### config.mk
export PLATFORM = asap7
export DESIGN_NAME = dvfs_controller
export DESIGN_NICKNAME = d
export VERILOG_FILES = /design/src/rtl/dvfs_controller.sv
export SDC_FILE = /design/constraint.sdc
export NUM_CORES = 1
export LEC_CHECK = 0
export BUFFER_PORTS_ARGS = -buffer_cell BUFx3_ASAP7_75t_R
export CORE_MARGIN = 1.2
export CORE_UTILIZATION = 46
export CORNER = WC
export DETAILED_ROUTE_END_ITERATION = 10
export PLACE_DENSITY = 0.68
export SYNTH_ARGS = -nofsm -noshare
export SYNTH_HDL_FRONTEND = slang
export SYNTH_SLANG_ARGS = --single-unit
export TNS_END_PERCENT = 1
### constraint.sdc
# times in ps, capacitances in fF
create_clock -name clk_in -period 500 [get_ports clk_in]
set_input_delay 0 -clock clk_in [delete_from_list [all_inputs] [get_ports clk_in]]
set_output_delay 0 -clock clk_in [all_outputs]
set_load 2 [all_outputs]
### src/rtl/dvfs_controller.sv
// Activity-driven DVFS sequencer with regulator handshake and clock mux.
// Ports: clk_in/rst, clk_div2/4/8 in, busy/force in, clk_out, levels, volt handshake, flags.
module dvfs_controller #(
    parameter int WINDOW_LOG2  = 8,
    parameter int HI_THRESH    = 192,
    parameter int LO_THRESH    = 64,
    parameter int VACK_TIMEOUT = 1024
) (
    input  logic       clk_in,
    input  logic       rst,
    input  logic       clk_div2,
    input  logic       clk_div4,
    input  logic       clk_div8,
    input  logic       busy,
    input  logic       force_en,
    input  logic [1:0] force_level,
    output logic       clk_out,
    output logic [1:0] perf_level,
    output logic [1:0] volt_level,
    output logic [1:0] volt_req,
    output logic       volt_req_valid,
    input  logic       volt_ack,
    output logic       switching,
    output logic       err_timeout
);

    localparam int CW = WINDOW_LOG2 + 1;
    localparam int TW = $clog2(VACK_TIMEOUT + 1);
    localparam logic [TW-1:0] TMO_LAST = TW'(VACK_TIMEOUT - 1);
    localparam logic [CW-1:0] HI_T = CW'(HI_THRESH);
    localparam logic [CW-1:0] LO_T = CW'(LO_THRESH);

    typedef enum logic [1:0] {IDLE, V_UP, F_SWITCH, V_DOWN} state_t;

    state_t                 state_q, state_d;
    logic [WINDOW_LOG2-1:0] win_q, win_d;
    logic [CW-1:0]          busy_q, busy_d;
    logic [1:0]             tgt_q, tgt_d;
    logic [1:0]             perf_q, perf_d;
    logic [1:0]             volt_q, volt_d;
    logic [1:0]             req_q, req_d;
    logic                   vld_q, vld_d;
    logic [TW-1:0]          tmo_q, tmo_d;
    logic                   err_q, err_d;
    logic                   clk_q, clk_d;

    logic          win_end;
    logic [CW-1:0] busy_inc;
    logic [1:0]    force_tgt;
    logic          aligned;
    logic          step_up;
    logic          step_dn;

    assign win_end   = &win_q;
    assign win_d     = win_q + 1'b1;
    // Includes the current cycle so the full window is evaluated.
    assign busy_inc  = (busy && !(&busy_q)) ? busy_q + 1'b1 : busy_q;
    assign busy_d    = win_end ? '0 : busy_inc;
    assign force_tgt = (force_level == 2'd3) ? 2'd2 : force_level;
    // All dividers low: every selectable clock is mid-low, so a switch here cannot cut a high phase.
    assign aligned   = !clk_div2 && !clk_div4 && !clk_div8;

    always_comb begin
        step_up = 1'b0;
        step_dn = 1'b0;
        if (state_q == IDLE) begin
            if (force_en) begin
                step_up = force_tgt > perf_q;
                step_dn = force_tgt < perf_q;
            end else if (win_end) begin
                step_up = (busy_inc >= HI_T) && (perf_q < 2'd2);
                step_dn = !step_up && (busy_inc <= LO_T) && (perf_q != 2'd0);
            end
        end
    end

    always_comb begin
        state_d = state_q;
        tgt_d   = tgt_q;
        perf_d  = perf_q;
        volt_d  = volt_q;
        req_d   = req_q;
        vld_d   = vld_q;
        err_d   = 1'b0;
        tmo_d   = vld_q ? tmo_q + 1'b1 : '0;
        unique case (state_q)
            IDLE: begin
                if (step_up) begin
                    tgt_d   = perf_q + 2'd1;
                    req_d   = perf_q + 2'd1;
                    vld_d   = 1'b1;
                    tmo_d   = '0;
                    state_d = V_UP;
                end else if (step_dn) begin
                    tgt_d   = perf_q - 2'd1;
                    state_d = F_SWITCH;
                end
            end
            V_UP, V_DOWN: begin
                if (vld_q && volt_ack) begin
                    vld_d   = 1'b0;
                    volt_d  = req_q;
                    state_d = (state_q == V_UP) ? F_SWITCH : IDLE;
                end else if (vld_q && tmo_q == TMO_LAST) begin
                    vld_d   = 1'b0;
                    err_d   = 1'b1;
                    state_d = IDLE;
                end
            end
            F_SWITCH: begin
                if (aligned) begin
                    perf_d = tgt_q;
                    if (tgt_q > perf_q) begin
                        state_d = IDLE;
                    end else begin
                        req_d   = tgt_q;
                        vld_d   = 1'b1;
                        tmo_d   = '0;
                        state_d = V_DOWN;
                    end
                end
            end
            default: state_d = IDLE;
        endcase
    end

    always_comb begin
        case (perf_q)
            2'd2:    clk_d = clk_div2;
            2'd1:    clk_d = clk_div4;
            default: clk_d = clk_div8;
        endcase
    end

    always_ff @(posedge clk_in or posedge rst) begin
        if (rst) begin
            state_q <= IDLE;
            win_q   <= '0;
            busy_q  <= '0;
            tgt_q   <= '0;
            perf_q  <= '0;
            volt_q  <= '0;
            req_q   <= '0;
            vld_q   <= 1'b0;
            tmo_q   <= '0;
            err_q   <= 1'b0;
            clk_q   <= 1'b0;
        end else begin
            state_q <= state_d;
            win_q   <= win_d;
            busy_q  <= busy_d;
            tgt_q   <= tgt_d;
            perf_q  <= perf_d;
            volt_q  <= volt_d;
            req_q   <= req_d;
            vld_q   <= vld_d;
            tmo_q   <= tmo_d;
            err_q   <= err_d;
            clk_q   <= clk_d;
        end
    end

    assign clk_out        = clk_q;
    assign perf_level     = perf_q;
    assign volt_level     = volt_q;
    assign volt_req       = req_q;
    assign volt_req_valid = vld_q;
    assign switching      = state_q != IDLE;
    assign err_timeout    = err_q;

endmodule

==> impl_metrics.ini, run 1 <==
[worst_setup_path]
crit_required_ps = 549
worst_r2r_startpoint = tmo_q[6]
timing.setup.critical_path_class = flop to flop
r2r_setup_slack_ps = 19
worstSetupStartpointType = flop
reg_to_reg_endpoint = volt_req_valid
ff2ff_path_depth = 6
endpoint_kind = flop
critical_path_buf_inv_count = 1
crit_arrival_ps = 530
timing.critical_path.slowest_stage_cell = DFFASRHQNx1_ASAP7_75t_R
crit_family = simple AND/OR/NAND/NOR gates
critical_path_peak_fanout = 6
crit_chain = OR4x1 -> OR5x1 -> AO211x2 -> AO21x1 -> BUFx2 -> OAI21x1
setup.worst_path.start = tmo_q[6]
max_stage_delay_ps = 112

[worst_hold_path]
hold-path-cell-count = 5
worstHoldPathType = primary input to flop
hold_path.startpoint = volt_ack
timing.hold.worst_endpoint = err_timeout

[finish]
stdcell_area_um2 = 43.1
utilization = 0.592
nNetsFinal = 345
num-fill-cells = 375
layout_cell_share_with_drive_strength_beyond_1 = 0.337
num_antenna_cells = 0
area_delta_synth_final_pct = 22.4
finalNonFillerCells = 397

[global_route]
globalRouteTotalUtil = 0.0644
first_global_vias = 2410
globalRoute.totalOverflow = 0
grt.m2_usage = 0.137
groute.layer.m4.usage = 0.0188
busiest_layer = M3
grt_util_m3 = 0.138
first_pass_grt_wire_length_mm = 1.06
grt_max_degree = 23

[synth]
yosys_most_used_dff = DFFASRHQNx1_ASAP7_75t_R
post_synth.cell_area_avg_um2 = 0.147
async_reset_ff_frac = 1.00
yosys.area.top_type = DFFASRHQNx1_ASAP7_75t_R
synth.yosys.warnings = 1
post_synth_main_area_contributors = DFFASRHQNx1_ASAP7_75t_R, AND3x1_ASAP7_75t_R, NAND2x1_ASAP7_75t_R, XOR2x2_ASAP7_75t_R, OR3x1_ASAP7_75t_R
synth.distinct_cells = 37
synthTopCellsByCount = DFFASRHQNx1_ASAP7_75t_R, INVx1_ASAP7_75t_R, AND3x1_ASAP7_75t_R, NAND2x1_ASAP7_75t_R, OR3x1_ASAP7_75t_R
synth_largest_type_area_fraction = 0.441
synth_most_common_cell = DFFASRHQNx1_ASAP7_75t_R
seq_area_frac_synth = 0.441
synth.cell_area_um2 = 35.2
netlist_instances = 239
postSynthRegisterBits = 41

[floorplanning]
io_pins = 20
core_um2 = 72.8
rows = 31
fp.dieArea_um2 = 124
initial_utilization = 0.484
dieWidth_um = 11.2
fp.dieH_um = 11.2

[cts]
clk_latency_ps = 79
cts_resized = 0
cts-buffers-inserted = 5
postCtsSetupBuffers = 0
path_clk_slew_ps = 53
hold_buffers = 14
clock_tree_from_tritoncts = built
cts_max_level = 2
clk_path_buf_depth = 2
clkSinkCount = 41
clock_root_buffer = BUFx2_ASAP7_75t_R

[timing]
layout_worst_path_cycle_share = 0.961
timing_hold_violations_final = 0
final_max_slew_viol_count = 0
max_freq_mhz = 2080
final.setup.tns_ps = 0
tightestPinTransition_ps = 152
post-route-worst-setup-slack_ps = 19.3
worst_clk_skew_ps = 7.83
setup_viol = 0
unrepaired_setup_endpoints_after_global_routing = no
max_transition_margin = 0.524
period_needed_ps = 481

[placed_design]
dp.cells = 376
post-dp-hpwl_um = 485
port_buffers = 19
placement.cell_area_um2 = 41.5
dp_slack_ps = 26.5
final_weighted_congestion_of_routability_driven_global_placement = 0.546

[drt]
finalWirelength_um = 623
iteration_0_drc_markers = 70
firstDrtPassIters = 4
route.detailed.drc = 0
routed_via_density = 6.34
postRouteAntennaNets = 0
route.vias.total = 2516
detail_route.wl_per_cell_um = 1.57

[power]
power.leakage_nw = 411
cellPowerDensity_nw_per_um2 = 7300
worst_ir_drop_vdd_v = 0.00177

[job]
cap_violations = 0

[run_status]
status = complete, no violations
[area by class of cell]
| type | instances | area (um2) | share of cell area |
|---|---|---|---|
| Clock buffer | 7 | 0.612 | 0.0142 |
| Inverter | 26 | 1.15 | 0.0267 |
| Multi-Input combinational cell | 162 | 17.7 | 0.411 |
| Sequential cell | 41 | 15.5 | 0.361 |
| Tap cell | 62 | 1.81 | 0.0419 |
| Tie cell | 41 | 1.79 | 0.0416 |
| Timing Repair Buffer | 58 | 4.51 | 0.104 |
[stage by stage]
stage	hold WS [ps]	total power [W]
floorplan	20.1	0.000243
global placement	35.4	0.000274
detailed placement	36.3	0.000275
CTS	1.38	0.000316
global route	1.33	0.000328
finish	1.14	0.000315
[worst max-delay path by stage]
stage,depth (start not counted),endpoint,slack (ps)
after floorplan,7,volt_req[0],15
after global routing,6,volt_req_valid,5
after global placement,6,volt_req_valid,34
after CTS,6,volt_req_valid,20
final,6,volt_req_valid,19
after detailed placement,6,volt_req_valid,27
[layout by cell type (no fill, tap or decap), types with 11 or more instances in the layout]
cell	n
INVx1_ASAP7_75t_R	25
TIEHIx1_ASAP7_75t_R	41
OR3x1_ASAP7_75t_R	14
DFFASRHQNx1_ASAP7_75t_R	41
NAND2x1_ASAP7_75t_R	18
BUFx3_ASAP7_75t_R	19
AND3x1_ASAP7_75t_R	23
NOR2x1_ASAP7_75t_R	11
BUFx2_ASAP7_75t_R	45
[layer usage]
| layer | vias to the layer above | wire length, um |
|---|---|---|
| M1 | 982 | - |
| M2 | 1405 | 227 |
| M3 | 112 | 335 |
| M5 | 0 | 17 |
| M6 | 0 | 0 |
| M7 | - | 0 |
| M4 | 17 | 43 |
[power breakdown]
group,total [W],internal [W],switching [W]
clock,0.0000377,0.0000148,0.0000229
combinational,0.000173,0.0000855,0.0000875
sequential,0.000104,0.0000873,0.0000163
[state kept, by name (all words and copies together), names as in the netlist]
name            cells
tmo_q              11
busy_q              9
win_q               8
perf_level          2
state_q             2
tgt_q               2
volt_level          2
volt_req            2
clk_out             1
err_timeout         1
volt_req_valid      1
[worst register-to-register path, stage by stage, from the launching register on]
cell and delay (ps):
DFFASRHQNx1_ASAP7_75t_R 112, OR4x1_ASAP7_75t_R 73, OR5x1_ASAP7_75t_R 96, AO211x2_ASAP7_75t_R 44, AO21x1_ASAP7_75t_R 58, BUFx2_ASAP7_75t_R 55
OAI21x1_ASAP7_75t_R 15
[cell families after synthesis]
logic type | after synthesis | synth area share
and+or+nand+nor | 99 | 0.262
other | 1 | 0.00124
AOI/OAI and AO/OA | 52 | 0.190
xor gates and xnor gates | 11 | 0.0501
buffers and inverters | 35 | 0.0550
DFF | 41 | 0.441
(Power assumes the default switching activity.)
==> inputs of run 2 (changes only) <==
--- a/config.mk
+++ b/config.mk
@@ -6,11 +6,13 @@
 export NUM_CORES = 1
 export LEC_CHECK = 0
 export BUFFER_PORTS_ARGS = -buffer_cell BUFx3_ASAP7_75t_R
-export CORE_MARGIN = 1.2
-export CORE_UTILIZATION = 46
+export CELL_PAD_IN_SITES_DETAIL_PLACEMENT = 0
+export CELL_PAD_IN_SITES_GLOBAL_PLACEMENT = 1
+export CORE_MARGIN = 1
+export CORE_UTILIZATION = 44
 export CORNER = WC
 export DETAILED_ROUTE_END_ITERATION = 10
-export PLACE_DENSITY = 0.68
+export PLACE_DENSITY_LB_ADDON = 0.1
 export SYNTH_ARGS = -nofsm -noshare
 export SYNTH_HDL_FRONTEND = slang
 export SYNTH_SLANG_ARGS = --single-unit
==> run 2 against run 1 <==
Effect of this change: design area is 0.37% higher; total power is 3.4% higher; clock power is 28% higher; critical endpoint unchanged; highest routed layer unchanged.
==> impl_metrics.ini, run 2 (synthesis results as in run 1) <==
[job]
cap_violations = 0

[worst_setup_path]
worstSetupStartpointType = flop
critical_path_buf_inv_count = 1
crit_arrival_ps = 524
critical_path_peak_fanout = 5
timing.setup.critical_path_class = flop to flop
crit_family = simple AND/OR/NAND/NOR gates
endpoint_kind = flop
timing.critical_path.slowest_stage_cell = DFFASRHQNx1_ASAP7_75t_R
max_stage_delay_ps = 118
crit_chain = OR4x1 -> OR5x1 -> AO211x2 -> AO21x1 -> BUFx2 -> OAI21x1
crit_required_ps = 550

[drt]
detail_route.wl_per_cell_um = 1.59
iteration_0_drc_markers = 96
route.detailed.drc = 0
finalWirelength_um = 631
route.vias.total = 2488
routed_via_density = 6.25
firstDrtPassIters = 4
postRouteAntennaNets = 0

[finish]
largest_reg_flops = 11
multi_input_gate_area_um2 = 17.7
seq_area_um2 = 15.5
top_regs = tmo_q x11, busy_q x9, win_q x8
num-fill-cells = 445
area_delta_synth_final_pct = 22.8
largest_register = tmo_q
commonest_non_fill_non_tap_cell_in_the_layout = BUFx2_ASAP7_75t_R
utilization = 0.562
nNetsFinal = 343
num_antenna_cells = 0
layout_cell_share_with_drive_strength_beyond_1 = 0.335
stdcell_area_um2 = 43.3
final_cell_mix = BUFx2_ASAP7_75t_R, DFFASRHQNx1_ASAP7_75t_R, TIEHIx1_ASAP7_75t_R

[power]
sw_share = 0.401
combinational_share_of_power = 0.525
worst_ir_drop_vdd_v = 0.00188
cellPowerDensity_nw_per_um2 = 7520
finalPower_w = 0.000325
netSwitchingPower_w = 0.000130
power.share.sequential = 0.326
clockPowerShare = 0.149
internal_power_w = 0.000195
power.leakage_nw = 414

[global_route]
grt_max_degree = 32
globalRouteTotalUtil = 0.0663
first_global_vias = 2352
globalRoute.totalOverflow = 0
first_pass_grt_wire_length_mm = 1.05

[placed_design]
post-dp-hpwl_um = 467
final_weighted_congestion_of_routability_driven_global_placement = 0.519
port_buffers = 19
placement.cell_area_um2 = 41.4

[floorplanning]
io_pins = 20
initial_utilization = 0.458
rows = 32
fp.dieH_um = 10.9
core_um2 = 77.0
dieWidth_um = 10.9
fp.dieArea_um2 = 120

[timing]
timing_hold_violations_final = 0
setup_viol = 0
max_transition_margin = 0.368
final.setup.tns_ps = 0
tightestPinTransition_ps = 202
worst_clk_skew_ps = 11.6
layout_worst_path_cycle_share = 0.950
unrepaired_setup_endpoints_after_global_routing = no
period_needed_ps = 475
max_freq_mhz = 2110
final_max_slew_viol_count = 0

[cts]
cts-buffers-inserted = 5
clk_path_buf_depth = 2
path_clk_slew_ps = 66
cts_resized = 0
clock_tree_from_tritoncts = built
cts_max_level = 2
clk_latency_ps = 84
clkSinkCount = 41
clock_root_buffer = BUFx2_ASAP7_75t_R

[run_status]
status = complete, no violations

[worst_hold_path]
worstHoldPathType = primary input to flop
-- run 2: changes by cell type in the layout (fill, tap and decap cells not counted), sizes merged --
| cell | previous run | this run |
|---|---|---|
| INV | 26 | 27 |
| BUF | 65 | 63 |
-- run 2: layer usage --
| layer | global-route usage | routed length, um | vias up |
|---|---|---|---|
| M1 | - | - | 979 |
| M4 | 0.0203 | 37 | 12 |
| M5 | 0.0152 | 11 | 0 |
| M2 | 0.153 | 262 | 1420 |
| M7 | 0 | 0 | - |
| M6 | 0 | 0 | 0 |
| M3 | 0.134 | 319 | 77 |
-- run 2: final timing paths --
kind / from / end / slack (ps) / cells past startpoint
setup / recovery: tmo_q[5] / volt_req_valid / 25 / 6
hold / removal: clk_div8 / clk_out / 5 / 6
setup reg to reg: tmo_q[5] / volt_req_valid / 25 / 6
hold reg to reg: volt_req[0] / volt_level[0] / 100 / 2
max in group asynchronous: rst / volt_req_valid / 340 / 5
min in group asynchronous: rst / tgt_q[0] / 9 / 4
-- run 2: stage by stage --
stage | setup slack, ps | cells | hold slack [ps]
after global placement | 40.5 | 376 | 53.6
final | 25.2 | 398 | 4.58
after CTS | 22.5 | 398 | 0.881
after detailed placement | 35.2 | 376 | 54.1
after floorplan | 15.3 | 279 | 20.1
after global routing | 6.54 | 398 | 0.0933
-- run 2: what timing repair did --
item	in CTS	in global routing
hold buffers	14	0
setup buffers	0	0
endpoints found under the hold margin	40	0
-- run 2: cell type report --
cell class / count / share of cell area
Tie cell: 41 / 0.0414
Sequential cell: 41 / 0.359
Clock buffer: 7 / 0.0179
Timing Repair Buffer: 56 / 0.101
Multi-Input combinational cell: 162 / 0.409
Tap cell: 64 / 0.0431
Inverter: 26 / 0.0266
Clock inverter: 1 / 0.00202
-- run 2: power by group through the flow --
stage	Sequential, W	Clock, W	Combinational (W)
2_1_floorplan	0.000104	0	0.000138
3_3_place_gp	0.000108	0	0.000167
3_5_place_dp	0.000108	0	0.000166
4_1_cts	0.000106	0.0000492	0.000171
5_1_grt	0.000108	0.0000513	0.000180
6_report	0.000106	0.0000484	0.000171
-- run 2: worst min-delay path, stage by stage --
cell and delay (ps):
BUFx3_ASAP7_75t_R 22, INVx1_ASAP7_75t_R 12, AO21x1_ASAP7_75t_R 26, BUFx2_ASAP7_75t_R 25, AOI21x1_ASAP7_75t_R 12, BUFx2_ASAP7_75t_R 26
==> inputs of run 3 (changes only) <==
--- a/config.mk
+++ b/config.mk
@@ -13,6 +13,7 @@
 export CORNER = WC
 export DETAILED_ROUTE_END_ITERATION = 10
 export PLACE_DENSITY_LB_ADDON = 0.1
+export REMOVE_ABC_BUFFERS = 1
 export SYNTH_ARGS = -nofsm -noshare
 export SYNTH_HDL_FRONTEND = slang
 export SYNTH_SLANG_ARGS = --single-unit
==> run 3 against run 2 <==
Effect of this change: critical path depth is the same; largest power group unchanged; largest cell class unchanged; total power shrank 2.2%; via count shrank 2.0%; critical path type unchanged; register-to-register slack is essentially flat; non-clock buffer count shrank 1; design area shrank 0.37%; combinational power is essentially flat.
==> impl_metrics.ini, run 3 (synthesis results as in run 1) <==
[worst_setup_path]
critical_path_peak_fanout = 6
timing.setup.critical_path_class = flop to flop
crit_arrival_ps = 535
crit_family = simple AND/OR/NAND/NOR gates
worstSetupStartpointType = flop
timing.critical_path.slowest_stage_cell = DFFASRHQNx1_ASAP7_75t_R
crit_required_ps = 561
endpoint_kind = flop
crit_chain = OR4x2 -> OR5x1 -> AO211x2 -> AO21x1 -> BUFx2 -> OAI21x1
max_stage_delay_ps = 119
critical_path_buf_inv_count = 1

[floorplanning]
fp.dieArea_um2 = 120
dieWidth_um = 10.9
io_pins = 20
rows = 32
fp.dieH_um = 10.9
initial_utilization = 0.458
core_um2 = 77.0

[timing]
period_needed_ps = 474
worst_hold_margin_ps = 2.41
final_max_slew_viol_count = 0
max_transition_margin = 0.390
timing_hold_violations_final = 0
final.setup.tns_ps = 0
setup_viol = 0
layout_worst_path_cycle_share = 0.948
worst_clk_skew_ps = 10.6
unrepaired_setup_endpoints_after_global_routing = no
tightestPinTransition_ps = 195
max_freq_mhz = 2110
post-route-worst-setup-slack_ps = 26.2

[power]
clockPowerShare = 0.140
worst_ir_drop_vdd_v = 0.00180
internal_power_w = 0.000188
power.leakage_nw = 410
netSwitchingPower_w = 0.000130
cellPowerDensity_nw_per_um2 = 7380
sw_share = 0.410
power.share.sequential = 0.327
combinational_share_of_power = 0.533

[cts]
clock_tree_from_tritoncts = built
cts-buffers-inserted = 5
clkSinkCount = 41
path_clk_slew_ps = 68
postCtsSetupBuffers = 0
clk_path_buf_depth = 2
clock_root_buffer = BUFx2_ASAP7_75t_R
cts_max_level = 2
clk_latency_ps = 84

[finish]
layout_cell_share_with_drive_strength_beyond_1 = 0.333
largest_reg_flops = 11
final_cell_mix = DFFASRHQNx1_ASAP7_75t_R, TIEHIx1_ASAP7_75t_R, BUFx2_ASAP7_75t_R
num-fill-cells = 429
num_antenna_cells = 0
area_delta_synth_final_pct = 22.4
largest_register = tmo_q
top_regs = tmo_q x11, busy_q x9, win_q x8
seq_area_um2 = 15.5
nNetsFinal = 342
multi_input_gate_area_um2 = 17.7
stdcell_area_um2 = 43.1

[run_status]
status = complete, no violations

[drt]
routed_via_density = 6.14
route.detailed.drc = 0
detail_route.wl_per_cell_um = 1.53
iteration_0_drc_markers = 58
postRouteAntennaNets = 0
route.vias.total = 2437
m2_length_um = 250
m3_wirelength_from_detailed_routing_um = 312
finalWirelength_um = 609
wl_m4_um = 29
firstDrtPassIters = 2

[placed_design]
final_weighted_congestion_of_routability_driven_global_placement = 0.570
placement.cell_area_um2 = 41.2
post-dp-hpwl_um = 470
port_buffers = 19
dp_slack_ps = 28.6

[global_route]
grt_max_degree = 30
globalRouteTotalUtil = 0.0653
first_pass_grt_wire_length_mm = 1.03
first_global_vias = 2267
globalRoute.totalOverflow = 0

[job]
cap_violations = 0

[worst_hold_path]
worstHoldPathType = primary input to asynchronous set/reset pin
==> run 3: cell types whose count changed in the layout (fill, tap and decap cells not counted), sizes merged <==
cell and delta:
INV +1, BUF -2
==> run 3: stage by stage <==
stage	util	power, W	cells
after floorplan	-	0.000233	270
after global placement	0.536	0.000272	374
after detailed placement	0.536	0.000273	374
after CTS	0.560	0.000320	397
after global routing	0.560	0.000333	397
final	0.560	0.000318	397
==> run 3: power by group through the flow <==
stage / clock [W] / sequential, W / combinational [W]
after CTS: 0.0000455 / 0.000104 / 0.000170
after detailed placement: 0 / 0.000106 / 0.000167
after global routing: 0.0000478 / 0.000106 / 0.000179
final: 0.0000445 / 0.000104 / 0.000170
after floorplan: 0 / 0.000113 / 0.000121
after global placement: 0 / 0.000106 / 0.000166
==> run 3: repair_timing <==
item,4_1_cts,5_1_grt
setup endpoints to repair,0,0
endpoints found under the hold margin,41,0
gates resized for setup,0,0
hold buffers,15,0
==> run 3: cell type report <==
type / instances / area share
clock inverter: 2 / 0.00473
sequential: 41 / 0.361
timing repair buffer: 55 / 0.0994
multi-input combinational: 162 / 0.411
inverter: 26 / 0.0267
tie: 41 / 0.0416
tap: 64 / 0.0433
clock buffer: 6 / 0.0132
==> run 3: tightest hold or removal path: cells and delay by family <==
| kind | cells | cell delay, ps |
|---|---|---|
| buffers and inverters | 4 | 148 |
==> run 3: routing by layer <==
layer	vias to the layer above	GRT usage	part of all wire
M7	-	0	0
M6	0	0	0
M5	0	0.0179	0.026
M4	16	0.0176	0.048
M3	88	0.131	0.51
M2	1356	0.151	0.41
M1	977	-	-
==> run 3: final timing paths <==
check | startpoint | end | slack (ps) | cells past startpoint
setup / recovery | tmo_q[2] | state_q[0] | 26 | 6
hold / removal | rst | volt_level[1] | 2 | 4
setup reg to reg | tmo_q[2] | state_q[0] | 26 | 6
hold reg to reg | volt_req[0] | volt_level[0] | 93 | 2
max in group asynchronous | rst | volt_req[0] | 354 | 5
min in group clk_in | volt_ack | volt_level[0] | 9 | 4
